This design was run with a modified .lib file in place of the original IHP SG13G2 PDK's. Gate delays, capacitances and power were changed (see the excerpt below), so these are not the results of the original IHP SG13G2. The PDK's .lef, .gds and wire RC files are unchanged.

`config.mk`:
```
export PLATFORM = ihp-sg13g2
export DESIGN_NAME = sprite_line_fetch
export DESIGN_NICKNAME = d
export VERILOG_FILES = /design/src/rtl/sprite_line_fetch.sv
export SDC_FILE = /design/constraint.sdc
export NUM_CORES = 1
export LEC_CHECK = 0
export BUFFER_PORTS_ARGS = -buffer_cell sg13g2_buf_1
export CAP_MARGIN = 20
export CELL_PAD_IN_SITES_DETAIL_PLACEMENT = 1
export CELL_PAD_IN_SITES_GLOBAL_PLACEMENT = 1
export CORE_MARGIN = 30
export CORE_UTILIZATION = 46
export CTS_CLUSTER_SIZE = 4
export DETAILED_ROUTE_END_ITERATION = 8
export GPL_TIMING_DRIVEN = 0
export LIB_FILES = /design/modified/sg13g2_stdcell_typ_1p20V_25C.lib
export PLACE_DENSITY_LB_ADDON = 0.3
export SYNTH_ARGS = -nofsm -noshare
export SYNTH_HDL_FRONTEND = slang
export SYNTH_SLANG_ARGS = --single-unit
```
`constraint.sdc`:
```
create_clock -name clk -period 2 [get_ports clk]
set_clock_uncertainty 0.05 [all_clocks]
set_input_delay 0 -clock clk [delete_from_list [all_inputs] [get_ports clk]]
set_output_delay 0 -clock clk [all_outputs]
set_load 0.05 [all_outputs]
```
`src/rtl/sprite_line_fetch.sv`:
```
// Walks a snapshotted per-scanline sprite slot list, re-reads each valid object's OAM
// attribute word and hands one record per enabled sprite to the line-buffer writer.
module sprite_line_fetch #(
  parameter int maxObjectPerLine = 32,
  parameter int OAMMaxObjects    = 256,
  parameter int SpriteHeight     = 16,
  localparam int SLOT_W = $clog2(maxObjectPerLine),
  localparam int ADDR_W = $clog2(OAMMaxObjects),
  localparam int ROW_W  = $clog2(SpriteHeight)
) (
  input  logic                                  clk,
  input  logic                                  reset,
  input  logic [maxObjectPerLine-1:0][ADDR_W:0] BufferArray,
  input  logic                                  line_prepeared,
  input  logic [9:0]                            sy,
  output logic [ADDR_W-1:0]                     oam_addr,
  input  logic [31:0]                           oam_data,
  output logic                                  spr_valid,
  input  logic                                  spr_ready,
  output logic [9:0]                            spr_x,
  output logic [ROW_W-1:0]                      spr_row,
  output logic [7:0]                            spr_tile,
  output logic [2:0]                            spr_palette,
  output logic [SLOT_W-1:0]                     spr_slot,
  output logic                                  busy,
  output logic                                  line_done,
  output logic                                  overrun
);

  typedef enum logic [2:0] {IDLE, SCAN, WAIT, EMIT, DONE} state_t;

  state_t                                state_q, state_d;
  logic                                  lp_q;
  logic [maxObjectPerLine-1:0][ADDR_W:0] list_q;
  logic [9:0]                            sy_q;
  logic [SLOT_W-1:0]                     ptr_q, ptr_d;
  logic [ADDR_W-1:0]                     addr_q, addr_d;
  logic                                  busy_q, overrun_q, vld_q;
  logic [9:0]                            x_q;
  logic [ROW_W-1:0]                      row_q;
  logic [7:0]                            tile_q;
  logic [2:0]                            pal_q;
  logic [SLOT_W-1:0]                     slot_q;

  logic              start, accept, capture, last_slot;
  logic [ADDR_W:0]   cur_slot;

  // Row inside the sprite: modular line distance, only the low bits are meaningful.
  function automatic logic [ROW_W-1:0] sprite_row(input logic [9:0] line, input logic [9:0] top);
    return ROW_W'(line - top);
  endfunction

  assign start     = line_prepeared && !lp_q;
  assign accept    = start && (state_q == IDLE || state_q == DONE);
  assign cur_slot  = list_q[ptr_q];
  assign last_slot = (ptr_q == SLOT_W'(maxObjectPerLine - 1));

  always_comb begin
    state_d = state_q;
    ptr_d   = ptr_q;
    addr_d  = addr_q;
    capture = 1'b0;
    case (state_q)
      SCAN: begin
        // Address goes out during SCAN so the word is on oam_data throughout WAIT.
        if (cur_slot[0]) begin
          addr_d  = cur_slot[ADDR_W:1];
          state_d = WAIT;
        end else if (last_slot) begin
          state_d = DONE;
        end else begin
          ptr_d = ptr_q + SLOT_W'(1);
        end
      end
      WAIT: begin
        if (oam_data[31]) begin
          capture = 1'b1;
          state_d = EMIT;
        end else if (last_slot) begin
          state_d = DONE;
        end else begin
          ptr_d   = ptr_q + SLOT_W'(1);
          state_d = SCAN;
        end
      end
      EMIT: begin
        if (spr_ready) begin
          if (last_slot) begin
            state_d = DONE;
          end else begin
            ptr_d   = ptr_q + SLOT_W'(1);
            state_d = SCAN;
          end
        end
      end
      DONE:    state_d = IDLE;
      default: state_d = IDLE;
    endcase
    if (accept) begin
      state_d = SCAN;
      ptr_d   = '0;
    end
  end

  always_ff @(posedge clk) begin
    if (reset) begin
      state_q   <= IDLE;
      lp_q      <= 1'b0;
      ptr_q     <= '0;
      addr_q    <= '0;
      busy_q    <= 1'b0;
      overrun_q <= 1'b0;
      vld_q     <= 1'b0;
      x_q       <= '0;
      row_q     <= '0;
      tile_q    <= '0;
      pal_q     <= '0;
      slot_q    <= '0;
    end else begin
      state_q <= state_d;
      lp_q    <= line_prepeared;
      ptr_q   <= ptr_d;
      addr_q  <= addr_d;
      if (accept)
        busy_q <= 1'b1;
      else if (state_q == DONE)
        busy_q <= 1'b0;
      if (start && !accept)
        overrun_q <= 1'b1;
      if (capture) begin
        vld_q  <= 1'b1;
        x_q    <= oam_data[30:21];
        row_q  <= sprite_row(sy_q, oam_data[20:11]);
        tile_q <= oam_data[10:3];
        pal_q  <= oam_data[2:0];
        slot_q <= ptr_q;
      end else if (state_q == EMIT && spr_ready) begin
        vld_q <= 1'b0;
      end
    end
  end

  // Snapshot of the prepared list, so the preparer is free to build the next line.
  always_ff @(posedge clk) begin
    if (accept) begin
      list_q <= BufferArray;
      sy_q   <= sy;
    end
  end

  assign oam_addr    = addr_d;
  assign spr_valid   = vld_q;
  assign spr_x       = x_q;
  assign spr_row     = row_q;
  assign spr_tile    = tile_q;
  assign spr_palette = pal_q;
  assign spr_slot    = slot_q;
  assign busy        = busy_q;
  assign line_done   = (state_q == DONE);
  assign overrun     = overrun_q;

endmodule

```
`ihp-sg13g2_excerpts/config.mk`:
```
# Excerpt of ihp-sg13g2/config.mk
# The design's config.mk overrides what is set with ?=.
export DONT_USE_CELLS += \
sg13g2_lgcp_1 \
sg13g2_sighold \
sg13g2_slgcp_1 \
sg13g2_dfrbp_2
export IO_PLACER_V ?= Metal2
export IO_PLACER_H ?= Metal3
export MIN_ROUTING_LAYER    ?= Metal2
export MAX_ROUTING_LAYER    ?= Metal5
```
`ihp-sg13g2_excerpts/tech.lef`:
```
# Excerpt of ihp-sg13g2/lef/sg13g2_tech.lef
LAYER Metal2
  TYPE ROUTING ;
  DIRECTION VERTICAL ;
  PITCH 0.48 ;
  WIDTH 0.20 ;
END Metal2
LAYER Metal3
  TYPE ROUTING ;
  DIRECTION HORIZONTAL ;
  PITCH 0.42 ;
  WIDTH 0.20 ;
END Metal3
LAYER Metal4
  TYPE ROUTING ;
  DIRECTION VERTICAL ;
  PITCH 0.48 ;
  WIDTH 0.20 ;
END Metal4
LAYER Metal5
  TYPE ROUTING ;
  DIRECTION HORIZONTAL ;
  PITCH 0.42 ;
  WIDTH 0.20 ;
END Metal5
# Excerpt of ihp-sg13g2/lef/sg13g2_stdcell.lef
SITE CoreSite
  CLASS CORE ;
  SIZE 0.48 BY 3.78 ;
END CoreSite
```
`ihp-sg13g2_excerpts/setRC.tcl`:
```
# Excerpt of ihp-sg13g2/setRC.tcl
# kohm/um and pF/um, for estimates until the routed wires are extracted.
set_layer_rc -layer Metal2 -resistance 2.53519E-03 -capacitance 1.69121E-04
set_layer_rc -layer Metal3 -resistance 1.54329E-03 -capacitance 1.82832E-04
set_layer_rc -layer Metal4 -resistance 6.31424E-04 -capacitance 1.66454E-04
set_layer_rc -layer Metal5 -resistance 6.84051E-04 -capacitance 8.57431E-05
set_wire_rc -signal -resistance 2.07259E-03 -capacitance 1.73072E-04
set_wire_rc -clock -resistance 2.48603E-03 -capacitance 1.44812E-04
```
`ihp-sg13g2_excerpts/modified/cells.lib`:
```
/* Modified .lib (not the original IHP SG13G2 values) */
/* Excerpt of the modified library that the flow read. Cells: for some kinds of gate, the type with
   the most instances after synthesis of the first run. Some cells of the worst setup path after
   synthesis of the first run are included. Some of that path's arcs have their delay table, with
   only the index points near the path's slews and loads. Of an arc's conditions, only those that
   set its delay on the path are kept. Further tables are examples, with their first few index
   points only. Everything else is left out. */
/* /design/modified/sg13g2_stdcell_typ_1p20V_25C.lib (modified) */
library (sg13g2_stdcell_typ_1p20V_25C) {
  delay_model : table_lookup;
  capacitive_load_unit (1,pf);
  leakage_power_unit : "1pW";
  time_unit : "1ns";
  voltage_unit : "1V";
  input_threshold_pct_fall : 50;
  input_threshold_pct_rise : 50;
  nom_voltage : 1.2;
  output_threshold_pct_fall : 50;
  output_threshold_pct_rise : 50;
  slew_lower_threshold_pct_fall : 20;
  slew_lower_threshold_pct_rise : 20;
  slew_upper_threshold_pct_fall : 80;
  slew_upper_threshold_pct_rise : 80;
  power_lut_template (POWER_7x7ds1) {
    variable_1 : input_transition_time;
    variable_2 : total_output_net_capacitance;
  }
  lu_table_template (TIMING_DELAY_7x7ds1) {
    variable_1 : input_net_transition;
    variable_2 : total_output_net_capacitance;
  }
  power_lut_template (passive_POWER_7x1ds1) {
    variable_1 : input_transition_time;
  }
  cell (sg13g2_a21oi_1) {
    area : 9.072;
    cell_leakage_power : 186.598;
    pin (Y) {
      direction : "output";
      function : "!((A1*A2)+B1)";
    }
    pin (A1) {
      direction : "input";
      capacitance : 0.00379754;
    }
    pin (A2) {
      direction : "input";
      capacitance : 0.00384236;
    }
    pin (B1) {
      direction : "input";
      capacitance : 0.00362665;
    }
  }
  cell (sg13g2_a21oi_2) {
    area : 14.5152;
    pin (Y) {
      direction : "output";
      function : "!((A1*A2)+B1)";
      timing () {
        related_pin : "B1";
        timing_sense : negative_unate;
        timing_type : combinational;
        when : "(A1 * !A2)";
        cell_fall (TIMING_DELAY_7x7ds1) {
          index_1 ("0.0186, 0.0966");
          index_2 ("0.001, 0.0468, 0.078");
          values ( \
            "0.0270548, 0.0997782, 0.146501", \
            "0.0532742, 0.161984, 0.212784" \
          );
        }
      }
    }
    pin (A1) {
      direction : "input";
      capacitance : 0.00732443;
    }
    pin (A2) {
      direction : "input";
      capacitance : 0.00766115;
    }
    pin (B1) {
      direction : "input";
      capacitance : 0.00710654;
    }
  }
  cell (sg13g2_and2_1) {
    area : 9.072;
    cell_leakage_power : 181.645;
    pin (X) {
      direction : "output";
      function : "(A*B)";
      timing () {
        related_pin : "A";
        timing_sense : positive_unate;
        timing_type : combinational;
        cell_rise (TIMING_DELAY_7x7ds1) {
          index_1 ("0.0186, 0.0966, 0.174");
          index_2 ("0.001, 0.0234");
          values ( \
            "0.079557, 0.162098", \
            "0.118185, 0.201894", \
            "0.143533, 0.228234" \
          );
        }
      }
    }
    pin (A) {
      direction : "input";
      capacitance : 0.00353416;
    }
    pin (B) {
      direction : "input";
      capacitance : 0.00352521;
    }
  }
  cell (sg13g2_buf_1) {
    area : 7.2576;
    cell_leakage_power : 124.658;
    pin (X) {
      direction : "output";
      function : "A";
    }
    pin (A) {
      direction : "input";
      capacitance : 0.0028066;
    }
  }
  cell (sg13g2_buf_16) {
    area : 45.36;
    pin (X) {
      direction : "output";
      function : "A";
      timing () {
        related_pin : "A";
        timing_sense : positive_unate;
        timing_type : combinational;
        cell_rise (TIMING_DELAY_7x7ds1) {
          index_1 ("0.0186, 0.0966");
          index_2 ("0.001, 0.3744, 0.624");
          values ( \
            "0.0789171, 0.183218, 0.245344", \
            "0.13199, 0.237974, 0.299969" \
          );
        }
      }
    }
    pin (A) {
      direction : "input";
      capacitance : 0.0211419;
    }
  }
  cell (sg13g2_dfrbpq_1) {
    area : 48.9888;
    cell_leakage_power : 954.665;
    pin (Q) {
      direction : "output";
      function : "IQ";
      timing () {
        related_pin : "CLK";
        timing_sense : non_unate;
        timing_type : rising_edge;
        cell_rise (TIMING_DELAY_7x7ds1) {
          index_1 ("0.0186, 0.0966");
          index_2 ("0.001, 0.0234");
          values ( \
            "0.140681, 0.1994", \
            "0.174495, 0.233732" \
          );
        }
      }
    }
    pin (CLK) {
      direction : "input";
      capacitance : 0.00279738;
      internal_power () {
        rise_power (passive_POWER_7x1ds1) {
          index_1 ("0.0186, 0.0966");
          values ( \
            "0.00894791, 0.00863501" \
          );
        }
      }
    }
    pin (D) {
      direction : "input";
      capacitance : 0.00143382;
    }
    pin (RESET_B) {
      direction : "input";
      capacitance : 0.00513753;
    }
    ff (IQ,IQN) {
      clear : "RESET_B'";
      clocked_on : "CLK";
      next_state : "D";
    }
  }
  cell (sg13g2_inv_1) {
    area : 5.4432;
    cell_leakage_power : 67.4134;
    pin (Y) {
      direction : "output";
      function : "!(A)";
      timing () {
        related_pin : "A";
        timing_sense : negative_unate;
        timing_type : combinational;
        cell_rise (TIMING_DELAY_7x7ds1) {
          index_1 ("0.0186, 0.0966, 0.174");
          index_2 ("0.001, 0.0234, 0.039");
          values ( \
            "0.0180969, 0.0747093, 0.112761", \
            "0.0350534, 0.112094, 0.151661", \
            "0.0435242, 0.141706, 0.185889" \
          );
        }
      }
    }
    pin (A) {
      direction : "input";
      capacitance : 0.00318287;
    }
  }
  cell (sg13g2_mux2_1) {
    area : 18.144;
    cell_leakage_power : 298.07;
    pin (X) {
      direction : "output";
      function : "(!S*A0)+(S*A1)";
      timing () {
        related_pin : "S";
        timing_sense : negative_unate;
        timing_type : combinational;
        when : "(A0 * !A1)";
        cell_fall (TIMING_DELAY_7x7ds1) {
          index_1 ("0.0186, 0.0966");
          index_2 ("0.001, 0.0234");
          values ( \
            "0.141379, 0.208778", \
            "0.175432, 0.242757" \
          );
        }
      }
      internal_power () {
        related_pin : "S";
        rise_power (POWER_7x7ds1) {
          index_1 ("0.0186, 0.0966");
          index_2 ("0.001, 0.0234");
          values ( \
            "0.00798756, 0.00832249", \
            "0.00790718, 0.00822512" \
          );
        }
      }
    }
    pin (A0) {
      direction : "input";
      capacitance : 0.00347569;
    }
    pin (A1) {
      direction : "input";
      capacitance : 0.00360576;
    }
    pin (S) {
      direction : "input";
      capacitance : 0.00631289;
    }
  }
  cell (sg13g2_nand2_1) {
    area : 7.2576;
    cell_leakage_power : 155.992;
    pin (Y) {
      direction : "output";
      function : "!(A*B)";
      internal_power () {
        related_pin : "B";
        rise_power (POWER_7x7ds1) {
          index_1 ("0.0186, 0.0966, 0.174");
          index_2 ("0.001, 0.0234, 0.039");
          values ( \
            "0.00136189, 0.00146489, 0.00144766", \
            "0.00125538, 0.00136985, 0.00137348", \
            "0.0013366, 0.0013268, 0.00135271" \
          );
        }
      }
    }
    pin (A) {
      direction : "input";
      capacitance : 0.00317452;
    }
    pin (B) {
      direction : "input";
      capacitance : 0.00327593;
    }
  }
  cell (sg13g2_nand2_2) {
    area : 10.8864;
    pin (Y) {
      direction : "output";
      function : "!(A*B)";
      timing () {
        related_pin : "B";
        timing_sense : negative_unate;
        timing_type : combinational;
        cell_rise (TIMING_DELAY_7x7ds1) {
          index_1 ("0.0186, 0.0966");
          index_2 ("0.001, 0.0468");
          values ( \
            "0.0219053, 0.080389", \
            "0.0434077, 0.118819" \
          );
        }
      }
    }
    pin (A) {
      direction : "input";
      capacitance : 0.00615078;
    }
    pin (B) {
      direction : "input";
      capacitance : 0.00628444;
    }
  }
  cell (sg13g2_nor2_1) {
    area : 7.2576;
    cell_leakage_power : 76.2896;
    pin (Y) {
      direction : "output";
      function : "!(A+B)";
    }
    pin (A) {
      direction : "input";
      capacitance : 0.00343597;
    }
    pin (B) {
      direction : "input";
      capacitance : 0.00329854;
    }
  }
  cell (sg13g2_nor2b_1) {
    area : 9.072;
    pin (Y) {
      direction : "output";
      function : "!(A+!B_N)";
      timing () {
        related_pin : "B_N";
        timing_sense : positive_unate;
        timing_type : combinational;
        cell_fall (TIMING_DELAY_7x7ds1) {
          index_1 ("0.0186, 0.0966, 0.174");
          index_2 ("0.001, 0.0234");
          values ( \
            "0.0713037, 0.136632", \
            "0.111712, 0.178469", \
            "0.136795, 0.204739" \
          );
        }
      }
    }
    pin (A) {
      direction : "input";
      capacitance : 0.00330353;
    }
    pin (B_N) {
      direction : "input";
      capacitance : 0.0025605;
    }
  }
  cell (sg13g2_o21ai_1) {
    area : 9.072;
    cell_leakage_power : 159.566;
    pin (Y) {
      direction : "output";
      function : "!((A1+A2)*B1)";
      timing () {
        related_pin : "A1";
        timing_sense : negative_unate;
        timing_type : combinational;
        cell_rise (TIMING_DELAY_7x7ds1) {
          index_1 ("0.0186, 0.0966");
          index_2 ("0.001, 0.0234");
          values ( \
            "0.0601573, 0.201264", \
            "0.0858135, 0.230429" \
          );
        }
      }
    }
    pin (A1) {
      direction : "input";
      capacitance : 0.00428187;
    }
    pin (A2) {
      direction : "input";
      capacitance : 0.00424256;
    }
    pin (B1) {
      direction : "input";
      capacitance : 0.00407623;
    }
  }
  cell (sg13g2_tiehi) {
    area : 7.2576;
    cell_leakage_power : 94.6477;
    pin (L_HI) {
      direction : "output";
      function : "1";
    }
  }
  cell (sg13g2_xnor2_1) {
    area : 14.5152;
    cell_leakage_power : 364.214;
    pin (Y) {
      direction : "output";
      function : "!(A^B)";
      timing () {
        related_pin : "A";
        timing_sense : non_unate;
        timing_type : combinational;
        cell_rise (TIMING_DELAY_7x7ds1) {
          index_1 ("0.0186, 0.0966, 0.174");
          index_2 ("0.001, 0.0234, 0.039");
          values ( \
            "0.0625555, 0.214377, 0.317799", \
            "0.0942285, 0.25137, 0.355211", \
            "0.113904, 0.283322, 0.388059" \
          );
        }
      }
    }
    pin (A) {
      direction : "input";
      capacitance : 0.0053407;
    }
    pin (B) {
      direction : "input";
      capacitance : 0.00483389;
    }
  }
}
```
Results with the modified .lib:
==> After elaboration in Yosys (flattened, before gate mapping) <==
Cells that the tools add are included.
{ "classes": {"muxes": 22, "n_lt_le_gt_ge": 1, "eq_ne": 11, "add_sub_neg": 2, "n_reduce_logical": 15} }
{ "op_table": {"columns": ["operator", "n"], "rows": [
  ["binary-select mux 9 bit (select 5 bit)", 1],
  ["two-way mux 5 bit", 4],
  ["two-way mux 8 bit", 2],
  ["two-way mux 3 bit", 5],
  ["case mux 5 bit (3 select lines)", 1],
  ["two-way mux 9 bit", 1],
  ["case mux 3 bit (3 select lines)", 1],
  ["two-way mux 1 bit", 7],
  ["== test 3 x 2 -> 1 bit (second input constant)", 2],
  ["< comparator 5 x 6 -> 1 bit (second input constant)", 1],
  ["!= test 2 bit (second input constant)", 3],
  ["!= test 3 bit (second input constant)", 2],
  ["adder 5 x 1 -> 5 bit (second input constant)", 1],
  ["== test 5 bit (second input constant)", 1],
  ["logical AND 1 bit", 4],
  ["!= test 4 bit (second input constant)", 1],
  ["AND reduction 2 bit", 2],
  ["AND reduction 4 bit", 1],
  ["nonzero test 2 bit", 2],
  ["subtractor 4 bit", 1],
  ["== test 3 x 1 -> 1 bit (second input constant)", 1],
  ["== test 3 bit (second input constant)", 1],
  ["zero test 3 bit", 1],
  ["nonzero test 3 bit", 1],
  ["other kinds (3)", 4]
]} }
{ "word_totals": {"input_bits": 334, "ff_bits": 342, "wordCells": 97, "out_inout_bits": 42} }

==> Longest topological paths before layout <==
Gate-level depths: netlist of the first run.
{ "depth": {"ltp_word": 5, "ltp_mapped": 10, "mapped_depth_nobuf": 7} }

==> Least setup slack after synthesis of the first run <==
No wires, ideal clock.
{ "synth_timing": {"path_kind": "reg2reg", "startpoint": "register ptr_q[2]", "endpoint": "register addr_q[0]", "path_stages_with_launch": 11, "t_arrival_ps": 1707, "required_ps": 1833, "n_path_buf": 3, "synth_period_minus_slack_ps": 1874, "path_slack_ps": 126, "setup_ps": 117, "cell_sequence": "dfrbpq_1 buf_16 buf_16 mux2_1 mux4_1 mux4_1 nand2_2 buf_8 a21oi_2 a21o_2 nor2b_1"} }
{ "synth_between": {"elab_chain_cells": 4} }
{ "synth_lines": {"columns": ["element", "line", "source"], "rows": [
  ["start, declared", "36", "logic [SLOT_W-1:0] ptr_q, ptr_d;"],
  ["start signal, assigned", "122", "ptr_q <= ptr_d;"],
  ["binary-select mux 9 bit (select 5 bit)", "55", "assign cur_slot = list_q[ptr_q];"],
  ["two-way mux 9 bit (implied by the code)", "55", null],
  ["two-way mux 8 bit", "66", "if (cur_slot[0]) begin"],
  ["two-way mux 8 bit", "63", "case (state_q)"],
  ["via oam_addr[0]", "16", "output logic [ADDR_W-1:0] oam_addr,"],
  ["end signal, assigned", "123", "addr_q <= addr_d;"],
  ["end, declared", "37", "logic [ADDR_W-1:0] addr_q, addr_d;"]
]} }
The timed path passes the listed nets, and every way through them passes these cells. The select of a mux whose other input is x is not followed.
A chain may end at the register's enable or synchronous reset.

==> Worst setup path after layout of the first run <==
{ "layout_timing": {"startpoint": "register ptr_q[2]", "endpoint": "output port oam_addr[5]"} }
{ "layout_between": {"elab_chain_cells": 4} }
{ "layout_lines": {"columns": ["element", "line"], "rows": [
  ["binary-select mux 9 bit (select 5 bit)", "55"],
  ["two-way mux 9 bit (implied by the code)", "55"],
  ["two-way mux 8 bit", "66"],
  ["two-way mux 8 bit", "63"],
  ["end, declared", "16"]
]} }
No other way between the ends. The select of a mux whose other input is x is not followed.

==> Use of the excerpt's cells after synthesis of the first run <==
{ "synth_cells_by_type": {"columns": ["cell_type", "n", "area_um2"], "rows": [
  ["dfrbpq_1", 342, 16754.2],
  ["mux2_1", 321, 5824.2],
  ["nand2_1", 67, 486.3],
  ["buf_1", 42, 304.8],
  ["a21oi_1", 39, 353.8],
  ["nor2_1", 22, 159.7],
  ["nor2b_1", 18, 163.3],
  ["and2_1", 11, 99.8],
  ["o21ai_1", 8, 72.6],
  ["inv_1", 6, 32.7],
  ["xnor2_1", 5, 72.6],
  ["buf_16", 3, 136.1],
  ["a21oi_2", 3, 43.5],
  ["nand2_2", 1, 10.9],
  ["tiehi", 1, 7.3],
  ["other types (17)", 164, 3754.7],
  ["all cells", 1053, 28276.3]
]} }

==> Worst setup path after synthesis of the first run, arc by arc <==
No wires, ideal clock.
{ "synth_launch": {"path_kind": "reg2reg", "launch_clock_arrival_ns": 0.0000} }
{ "synth_arcs": {"columns": ["cell_type", "arc", "edges", "in_slew_ns", "load_pF", "cell_delay_ns"], "rows": [
  ["dfrbpq_1", "CLK->Q", "rise->rise", 0.0000, 0.0215, 0.1862],
  ["buf_16", "A->X", "rise->rise", 0.0862, 0.0685, 0.1440],
  ["buf_16", "A->X", "rise->rise", 0.0475, 0.0637, 0.1162],
  ["mux2_1", "S->X", "rise->fall", 0.0436, 0.0034, 0.1595],
  ["mux4_1", "A1->X", "fall->fall", 0.0373, 0.0035, 0.1816],
  ["mux4_1", "A3->X", "fall->fall", 0.0410, 0.0202, 0.2549],
  ["nand2_2", "B->Y", "fall->rise", 0.0930, 0.0143, 0.0642],
  ["buf_8", "A->X", "rise->rise", 0.0492, 0.0535, 0.1288],
  ["a21oi_2", "B1->Y", "rise->fall", 0.0577, 0.0034, 0.0450],
  ["a21o_2", "B1->X", "fall->fall", 0.0684, 0.0525, 0.2996],
  ["nor2b_1", "B_N->Y", "fall->fall", 0.1396, 0.0014, 0.1270]
]} }
{ "synth_capture": {"t_arrival_ns": 1.7069, "required_ns": 1.8334, "path_slack_ns": 0.1264} }

Results with the modified .lib:
==> results of run 1 <==
==> cells in the final DEF, fill, tap and decap left out, drive strengths merged, types with 5 or more instances in the layout <==
| cell | synthesis | layout |
|---|---|---|
| buf | 78 | 657 |
| dlygate4sd3 | 0 | 459 |
| tiehi | 1 | 342 |
| dfrbpq | 342 | 342 |
| mux2 | 321 | 321 |
| mux4 | 69 | 69 |
| nand2 | 68 | 68 |
| a21oi | 42 | 42 |
| a22oi | 29 | 29 |
| nor2 | 22 | 22 |
| nor2b | 18 | 18 |
| and2 | 12 | 12 |
| a21o | 9 | 9 |
| o21ai | 8 | 8 |
| inv | 7 | 8 |
| nor3 | 7 | 7 |
| nand2b | 5 | 5 |
| xnor2 | 5 | 5 |
==> worst paths after layout <==
kind | from | end | slack, ns
worst min-delay path | BufferArray[166] | list_q[166] | 0.03
worst max-delay path | ptr_q[2] | oam_addr[5] | -1.01
worst max register to register | ptr_q[0] | addr_q[4] | -0.79
worst min register to register | list_q[204] | list_q[204] | 0.26
==> flip-flops by register name, summed over array words and instances, names as in the netlist <==
register and count:
spr_palette 3, list_q 288, spr_valid 1, spr_tile 8, lp_q 1, addr_q 8, busy 1, sy_q 4
spr_x 10, state_q 3, ptr_q 5, spr_slot 5, overrun 1, spr_row 4
==> through the flow <==
step	setup slack [ns]	hold slack, ns	utilization, %	area (um2)
floorplan	0.126	0.0484	-	30800
global placement	-0.436	0.158	54.9	33400
detailed placement	-2.33	0.168	55.7	33900
CTS	-0.797	-0.495	76.6	46600
global route	-1.18	-0.0325	78.9	48000
finish	-1.01	0.0326	78.9	48000
==> timing repair <==
item                                   CTS  global route
endpoints found under the hold margin  328            75
setup buffers                           21            34
pin swaps                               14            18
hold buffers                           392            67
resized for setup                      181            48
setup endpoints to repair              225           256
==> final cells by class <==
cell class	count	area, um2
multi-input cells	625	10700
plain buffers	73	996
tie cells	342	2480
fillers	3046	12800
flip-flops and latches	342	16800
repair buffers	930	12000
clock buffers	113	5100
inverters	7	41.7
clock inverters	1	7.26
==> power by group <==
group          internal, mW  switching, mW
Combinational          1.78           1.86
Sequential             8.92          0.875
Clock                  5.28           3.77
==> worst max-delay path, delay by kind of cell, from the launching register on <==
kind,cells,cell delay (ns)
buffers and inverters,5,0.83
flip-flops,1,0.25
AO/OA/AOI/OAI,3,0.64
AND/OR/NAND/NOR,3,0.54
==> cells in the mapped netlist <==
cell type    n  area (um2)
buf_1       42         305
a22oi_1     29         315
nand2b_1     5        45.4
mux2_1     321        5820
nor2_1      22         160
buf_4        6        87.1
mux4_1      69        2630
and2_2       1        10.9
nor4_1       1        10.9
nor3_1       5        45.4
and2_1      11        99.8
inv_2        1        7.26
dfrbpq_1   342       16800
a21o_1       8         102
xnor2_1      5        72.6
and4_1       3        43.5
o21ai_1      8        72.6
inv_1        6        32.7
nor2b_1     18         163
buf_2       20         181
nand2_2      1        10.9
nor3_2       2        32.7
tiehi        1        7.26
xor2_1       1        14.5
buf_8        7         165
nand2_1     67         486
a21oi_2      3        43.5
nand3_1      4        36.3
a21oi_1     39         354
a221oi_1     1        14.5
a21o_2       1        14.5
buf_16       3         136
==> logic make-up (layout without fill, tap and decap cells) <==
group           count (synthesis)  after routing  synth area share (%)
mux                           390            390                  29.9
flops                         342            342                  59.3
simple gates                  140            140                  4.05
compound gates                 89             89                  3.24
buf+inv                        85           1124                  3.23
xor+xnor                        6              6                 0.308
other cells                     1            342                0.0257
==> metal layers <==
layer | vias up | part of all wire [%] | global-route usage, %
Metal5 | - | 0.29 | 0
Metal4 | 25 | 11 | 1.73
Metal3 | 1281 | 36 | 21.4
Metal2 | 8587 | 53 | 42.2
Metal1 | 6634 | - | -
==> run metrics, run 1 <==
first-pass detailed-route iteration total=5; final WL=133,000 um; MaxCap Viol Count=0; Starting Density=46.5%; Die ar.=0.0948 mm2; CTS root buffer=buf_8; Worst Path Max Fanout=8; gr usage total=15.7%; vias in the first global route=15,600; GRT overflow=0; CTS clk-pin slew, worst paths=0.03 ns; Slowest-stage cell, CP=nor2b_2; Synth cell types=32; status=finished with violations; Hold Crit Depth=3; Antenna Nets Post-Route=0; max_slew headroom=78.6%; post-route insts no fill=2,433; Die H=308 um; crit path cell chain=buf_16, buf_16, buf_4, buf_8, nor2_1, a22oi_1, a21oi_2, a221oi_1, nor2b_2, nor2_2, buf_8; Synth Register Bits=342; Syn. warnings=1; hpwl dp=66,700 um; Clock Path Buffers=3; Row Count=65; pin count of the biggest net entering global routing=17; Metal3 wire len=48,300 um; TritonCTS clock tree=done; length of routed wiring on Metal2=70,100 um; critical path startpoint category=flop; first-pass GRT wire length=157,000 um; Lkg Pwr=1490 nW; critical path class=flop to output pin; Metal4 WL=14,000 um; maximum vdd drop=11.1 mV; initial antenna violation count=1; DR vias=16,500; mapped cell area=0.0283 mm2; CP Data Arrival Time=2.96 ns; Initial DRC Count=1,725; Tapcell Cnt=0; core box area=0.0609 mm2; CTS Sinks=342; TritonCTS Buffers=103; Setup violations, final=24; CP peak stage delay=0.32 ns; Post-Synthesis Cells=1,053; die width=308 um; Worst setup EP type=output pin; Wirelength per Cell=54.6 um; IO Pins=376; minimum clock period=3.01 ns; setup TNS=-10.52 ns; antenna fix cells=0; Pins Over Slew Limit=0; post-route setup slack=-1.01 ns; RSZ-0062 raised after global routing=yes; Worst Tran Pin Value=0.536 ns; port bufs=362; Area Overhead vs Synth=69.8%; max-fanout violation count=1; NumNets Final=2,758; r2r worst-path depth=15; Pwr Total=22.5 mW; Hold Path Class=input port to flop; sequential cell area fraction in the yosys report=59.3%; share of layout cells above drive strength 1=10.8%; failing checks=max-fanout violations, negative setup slack; max frequency=333 MHz; Syn Area/Cell=26.9 um2; via density per instance=6.79; PwrDens=468 mW/mm2; dpl cells=1,825; CP required=1.95 ns; period utilization=150%; number of H-tree levels=4; Fin. Hold Viols=0; Clk Latency, worst-skew pair=0.69 ns; DRC violations left=0; Placer Congestion=0.590
(Power assumes the default switching activity.)
==> run 2, diff against run 1 <==
--- a/config.mk
+++ b/config.mk
@@ -9,6 +9,7 @@
 export CAP_MARGIN = 20
 export CELL_PAD_IN_SITES_DETAIL_PLACEMENT = 1
 export CELL_PAD_IN_SITES_GLOBAL_PLACEMENT = 1
+export CORE_ASPECT_RATIO = 1.4
 export CORE_MARGIN = 30
 export CORE_UTILIZATION = 46
 export CTS_CLUSTER_SIZE = 4
@@ -16,6 +17,7 @@
 export GPL_TIMING_DRIVEN = 0
 export LIB_FILES = /design/modified/sg13g2_stdcell_typ_1p20V_25C.lib
 export PLACE_DENSITY_LB_ADDON = 0.3
+export REMOVE_ABC_BUFFERS = 1
 export SYNTH_ARGS = -nofsm -noshare
 export SYNTH_HDL_FRONTEND = slang
 export SYNTH_SLANG_ARGS = --single-unit
Results with the modified .lib:
==> run metrics, run 2 (synthesis gave the netlist of run 1 again) <==
hpwl dp=55,900 um (-16%); first-pass detailed-route iteration total=5 (unchanged); critical path startpoint category=flop; Fin Hold WS=0.160 ns (+0.127 ns); Area Overhead vs Synth=58.1%; Place WS=-2.08 ns (+0.256 ns); worst reg2reg path startpoint=ptr_q[2]; Clock Path Buffers=3 (unchanged); Fin. Hold Viols=0 (unchanged); Bufs and invs on worst path=4 (-1); Worst Path Max Fanout=8 (unchanged); gr usage total=13.5% (-2.3 points); via density per instance=6.21 (-8.5%); post-route insts no fill=2,240 (-7.9%); TritonCTS Buffers=103 (unchanged); crit path cell chain=buf_2, buf_4, buf_2, mux4_1, a22oi_1, a21o_1, o21ai_1, mux2_2, buf_8; minimum clock period=2.72 ns (-0.281 ns); Placer Congestion=0.591 (+0.31%); Starting Density=46.4% (about the same); NumNets Final=2,565 (-7.0%); pin count of the biggest net entering global routing=17 (unchanged); DRC violations left=0 (unchanged); port bufs=363 (+0.28%); Pins Over Slew Limit=0 (unchanged); critical path endpoint=oam_addr[1]; maximum vdd drop=6.63 mV (-40%); CTS Sinks=342 (unchanged); status=finished with violations; first-pass GRT wire length=140,000 um (-11%); DR vias=13,900 (-16%); placed cell area=0.0333 mm2 (-1.7%); setup TNS=-11.72 ns (-1.20 ns); CTS clk-pin slew, worst paths=0.03 ns (about the same); initial antenna violation count=1 (unchanged); period utilization=136% (-14 points); share of layout cells above drive strength 1=10.3% (-0.50 points); length of routed wiring on Metal2=55,800 um (-20%); failing checks=max-fanout violations, negative setup slack; CP delay by family, top=buffers and inverters; r2r setup slk=-0.41 ns (+0.38 ns); MaxCap Viol Count=0 (unchanged); RSZ-0062 raised after global routing=yes; post-route setup slack=-0.724 ns (+0.281 ns); die width=270 um (-12%); Clk Latency, worst-skew pair=0.53 ns (-0.16 ns); number of H-tree levels=4 (unchanged); Tapcell Cnt=0 (unchanged); Worst setup EP type=output pin; Row Count=77 (+18%); Metal3 wire len=46,000 um (-4.7%); Most common cell on crit path=buf_2; r2r worst-path depth=13 (-2); Initial DRC Count=814 (-53%); Die H=353 um (+15%); max-fanout violation count=1 (unchanged); Lkg Pwr=1830 nW (+23%); most frequent cells in the layout=buf_1 (404), tiehi (342), dfrbpq_1 (339), dlygate4sd3_1 (322), mux2_1 (316); TritonCTS clock tree=done; CP peak stage delay=0.33 ns (about the same); CP Data Arrival Time=2.67 ns (-0.29 ns); max frequency=367 MHz (+10%); core box area=0.0609 mm2 (about the same); IO Pins=376 (unchanged); Hold Path Class=input port to flop; Core Util, Final=73.4% (-5.5 points); Slowest-stage cell, CP=buf_2; antenna fix cells=0 (unchanged); max_slew headroom=81.2% (+2.6 points); CTS root buffer=buf_16; commonest non-fill, non-tap cell in the layout=buf_1; Die ar.=0.0952 mm2 (+0.45%); vias in the first global route=15,200 (-2.8%); critical path class=flop to output pin; Antenna Nets Post-Route=0 (unchanged); Metal4 WL=4820 um (-66%); Wirelength per Cell=47.6 um (-13%); max reg flops=288 (unchanged); PwrDens=485 mW/mm2 (+3.5%); Crit path depth=9 (-2); Worst Tran Pin Value=0.470 ns (-0.0660 ns); final WL=107,000 um (-20%); cell area after layout=0.0447 mm2 (-6.9%); dpl cells=1,790 (-1.9%); GRT overflow=0 (unchanged); Setup violations, final=35 (+46%); CP required=1.95 ns (about the same); Top reg by flops=list_q; crit path from=ptr_q[2]; Pwr Total=21.7 mW (-3.6%); worst reg2reg path endpoint=ptr_q[2]
run 2: worst reg2reg max path, delay by kind of cell, from the launching register on:
kind,cells,stage delay (ns)
DFF,1,0.19
muxes,3,0.72
and+or+nand+nor,4,0.58
buffers and inverters,6,0.77
run 2: timing repair:
item / in CTS / in global routing
gates resized for setup: 147 / 47
hold buffers: 323 / 0
setup endpoints to repair: 153 / 146
endpoints found under the hold margin: 328 / 0
setup buffers: 9 / 10
pin swaps: 3 / 8
run 2: worst min-delay path by stage:
stage / from / depth (start not counted) / endpoint
after floorplan: reset / 1 / addr_q[0]
after global placement: line_prepeared / 2 / lp_q
after detailed placement: line_prepeared / 2 / lp_q
after CTS: BufferArray[207] / 3 / list_q[207]
after global routing: BufferArray[162] / 3 / list_q[162]
final: BufferArray[266] / 3 / list_q[266]
run 2: area by class of cell:
| class | count | area, um2 |
|---|---|---|
| Sequential cell | 342 | 16800 |
| Fill cell | 3127 | 16200 |
| Multi-Input combinational cell | 625 | 10700 |
| Timing Repair Buffer | 810 | 9630 |
| Clock buffer | 113 | 5130 |
| Tie cell | 342 | 2480 |
| Inverter | 7 | 39.9 |
| Clock inverter | 1 | 7.26 |
run 2: metal layers:
metal / part of all wire, % / vias to the layer above / global-route usage, %
Metal2: 52 / 7157 / 33.2
Metal5: 0.013 / - / 0
Metal3: 43 / 524 / 21.4
Metal1: - / 6235 / -
Metal4: 4.5 / 2 / 0.501
run 2: where the power goes:
part | switching, mW | internal, mW
combinational | 1.51 | 1.62
clock | 3.56 | 5.29
sequential | 0.780 | 8.92
total | 5.85 | 15.8
==> run 3, diff against run 2 <==
==> constraint.sdc (replaced) <==
create_clock -name clk -period 2 [get_ports clk]
set_clock_uncertainty 0.05 [all_clocks]
set_input_delay 0.4 -clock clk [delete_from_list [all_inputs] [get_ports clk]]
set_output_delay 0.4 -clock clk [all_outputs]
set_load 0.05 [all_outputs]
Results with the modified .lib:
==> run metrics, run 3 (synthesis gave the netlist of run 1 again) <==
Filler cells=3,170 (+1.4%); CP required=1.55 ns (-0.40 ns); share of layout cells above drive strength 1=10.4% (+0.12 points); Core Util, Final=70.9% (-2.5 points); hpwl dp=55,900 um (unchanged); Antenna Nets Post-Route=0 (unchanged); Fin. Hold Viols=0 (unchanged); max frequency=322 MHz (-12%); die width=270 um (unchanged); IO Pins=376 (unchanged); Area Overhead vs Synth=52.7%; Pins Over Slew Limit=0 (unchanged); Worst setup EP type=output pin; commonest non-fill, non-tap cell in the layout=buf_1; Row Count=77 (unchanged); Clk Latency, worst-skew pair=0.54 ns (about the same); PwrDens=497 mW/mm2 (+2.5%); failing checks=max-fanout violations, negative setup slack; Initial DRC Count=849 (+4.3%); first-pass detailed-route iteration total=5 (unchanged); placed cell area=0.0333 mm2 (unchanged); Hold Path Class=input port to flop; via density per instance=6.20 (-0.23%); port bufs=363 (unchanged); final WL=101,000 um (-5.0%); number of H-tree levels=4 (unchanged); Starting Density=46.4% (unchanged); Worst Tran Pin Value=0.463 ns (-0.00691 ns); minimum clock period=3.10 ns (+0.378 ns); vias in the first global route=13,700 (-9.7%); GRT overflow=0 (unchanged); CTS Sinks=342 (unchanged); max_slew headroom=81.5% (+0.28 points); CP Data Arrival Time=2.65 ns (-0.02 ns); initial antenna violation count=1 (unchanged); cell area after layout=0.0432 mm2 (-3.4%); TritonCTS clock tree=done; Pwr Total=21.5 mW (-1.0%); most frequent cells in the layout=buf_1 (403), tiehi (342), dfrbpq_1 (339), mux2_1 (317), dlygate4sd3_1 (231); critical path startpoint category=flop; Lkg Pwr=1980 nW (+8.5%); RSZ-0062 raised after global routing=yes; Worst Path Max Fanout=8 (unchanged); Top reg by flops=list_q; max reg flops=288 (unchanged); Clock Path Buffers=3 (unchanged); MaxCap Viol Count=0 (unchanged); Wirelength per Cell=47.2 um (-0.93%); gr usage total=11.9% (-1.5 points); maximum vdd drop=9.89 mV (+49%); Tapcell Cnt=0 (unchanged); first-pass GRT wire length=124,000 um (-11%); Setup violations, final=37 (+5.7%); pin count of the biggest net entering global routing=17 (unchanged); DRC violations left=0 (unchanged); critical path class=flop to output pin; DR vias=13,300 (-4.3%); post-route setup slack=-1.10 ns (-0.378 ns); Die H=353 um (unchanged); Place WS=-2.34 ns (-0.267 ns); CTS clk-pin slew, worst paths=0.03 ns (about the same); core box area=0.0609 mm2 (unchanged); TritonCTS Buffers=103 (unchanged); NumNets Final=2,472 (-3.6%); Die ar.=0.0952 mm2 (unchanged); period utilization=155% (+19 points); CTS root buffer=buf_16; max-fanout violation count=1 (unchanged); Placer Congestion=0.591 (unchanged); status=finished with violations
==> run 3: layout make-up <==
cell class / instances / area (um2) / share of cell area, %
flip-flops and latches: 342 / 16800 / 38.8
multi-input cells: 625 / 10700 / 24.7
repair buffers: 717 / 8110 / 18.8
clock buffers: 113 / 5130 / 11.9
tie cells: 342 / 2480 / 5.75
inverters: 7 / 39.9 / 0.0924
clock inverters: 1 / 7.26 / 0.0168
diodes: 1 / 5.44 / 0.0126
==> run 3: timing repair <==
| item | CTS | global route |
|---|---|---|
| hold buffers | 189 | 42 |
| pin swaps | 3 | 2 |
| hold endpoints to repair | 189 | 42 |
| setup endpoints to repair | 153 | 136 |
| setup buffers | 9 | 4 |
| resized for setup | 147 | 38 |
==> run 3: worst max-delay path: stages, from the launching register on <==
cell,delay [ns]
dfrbpq_2,0.20
buf_8,0.14
buf_16,0.12
buf_16,0.10
buf_16,0.11
mux2_1,0.20
mux4_1,0.23
mux4_1,0.30
buf_2,0.22
and4_1,0.17
nor2_2,0.13
buf_8,0.18
==> run 3: report_power, final <==
part           switching, mW  internal [mW]
Clock                   3.53           5.29
Combinational           1.41           1.55
Sequential             0.755           8.92
==> run 3: worst paths after layout <==
| path | start | endpoint | slack [ns] | cells after the start |
|---|---|---|---|---|
| max reg2reg | ptr_q[2] | ptr_q[2] | -0.65 | 14 |
| min | BufferArray[84] | list_q[84] | 0.04 | 2 |
| max | ptr_q[2] | oam_addr[4] | -1.10 | 11 |
| min reg2reg | list_q[222] | list_q[222] | 0.25 | 1 |
==> run 3: stage by stage <==
step                TNS [ns]  std cells  hold slack [ns]
finish                -16.72       2148           0.0411
global route          -20.28       2148          -0.0646
CTS                   -12.74       2101         0.000426
detailed placement   -139.78       1790            0.245
global placement    -2686.23       1679            0.231
floorplan           -1931.44       1316            0.236
==> run 3: metal layers <==
layer | track usage (%) | wire [um] | vias to the layer above
Metal5 | 0 | 15 | -
Metal1 | - | - | 6060
Metal3 | 18.8 | 42900 | 392
Metal4 | 0.147 | 3320 | 4
Metal2 | 29.9 | 55100 | 6860
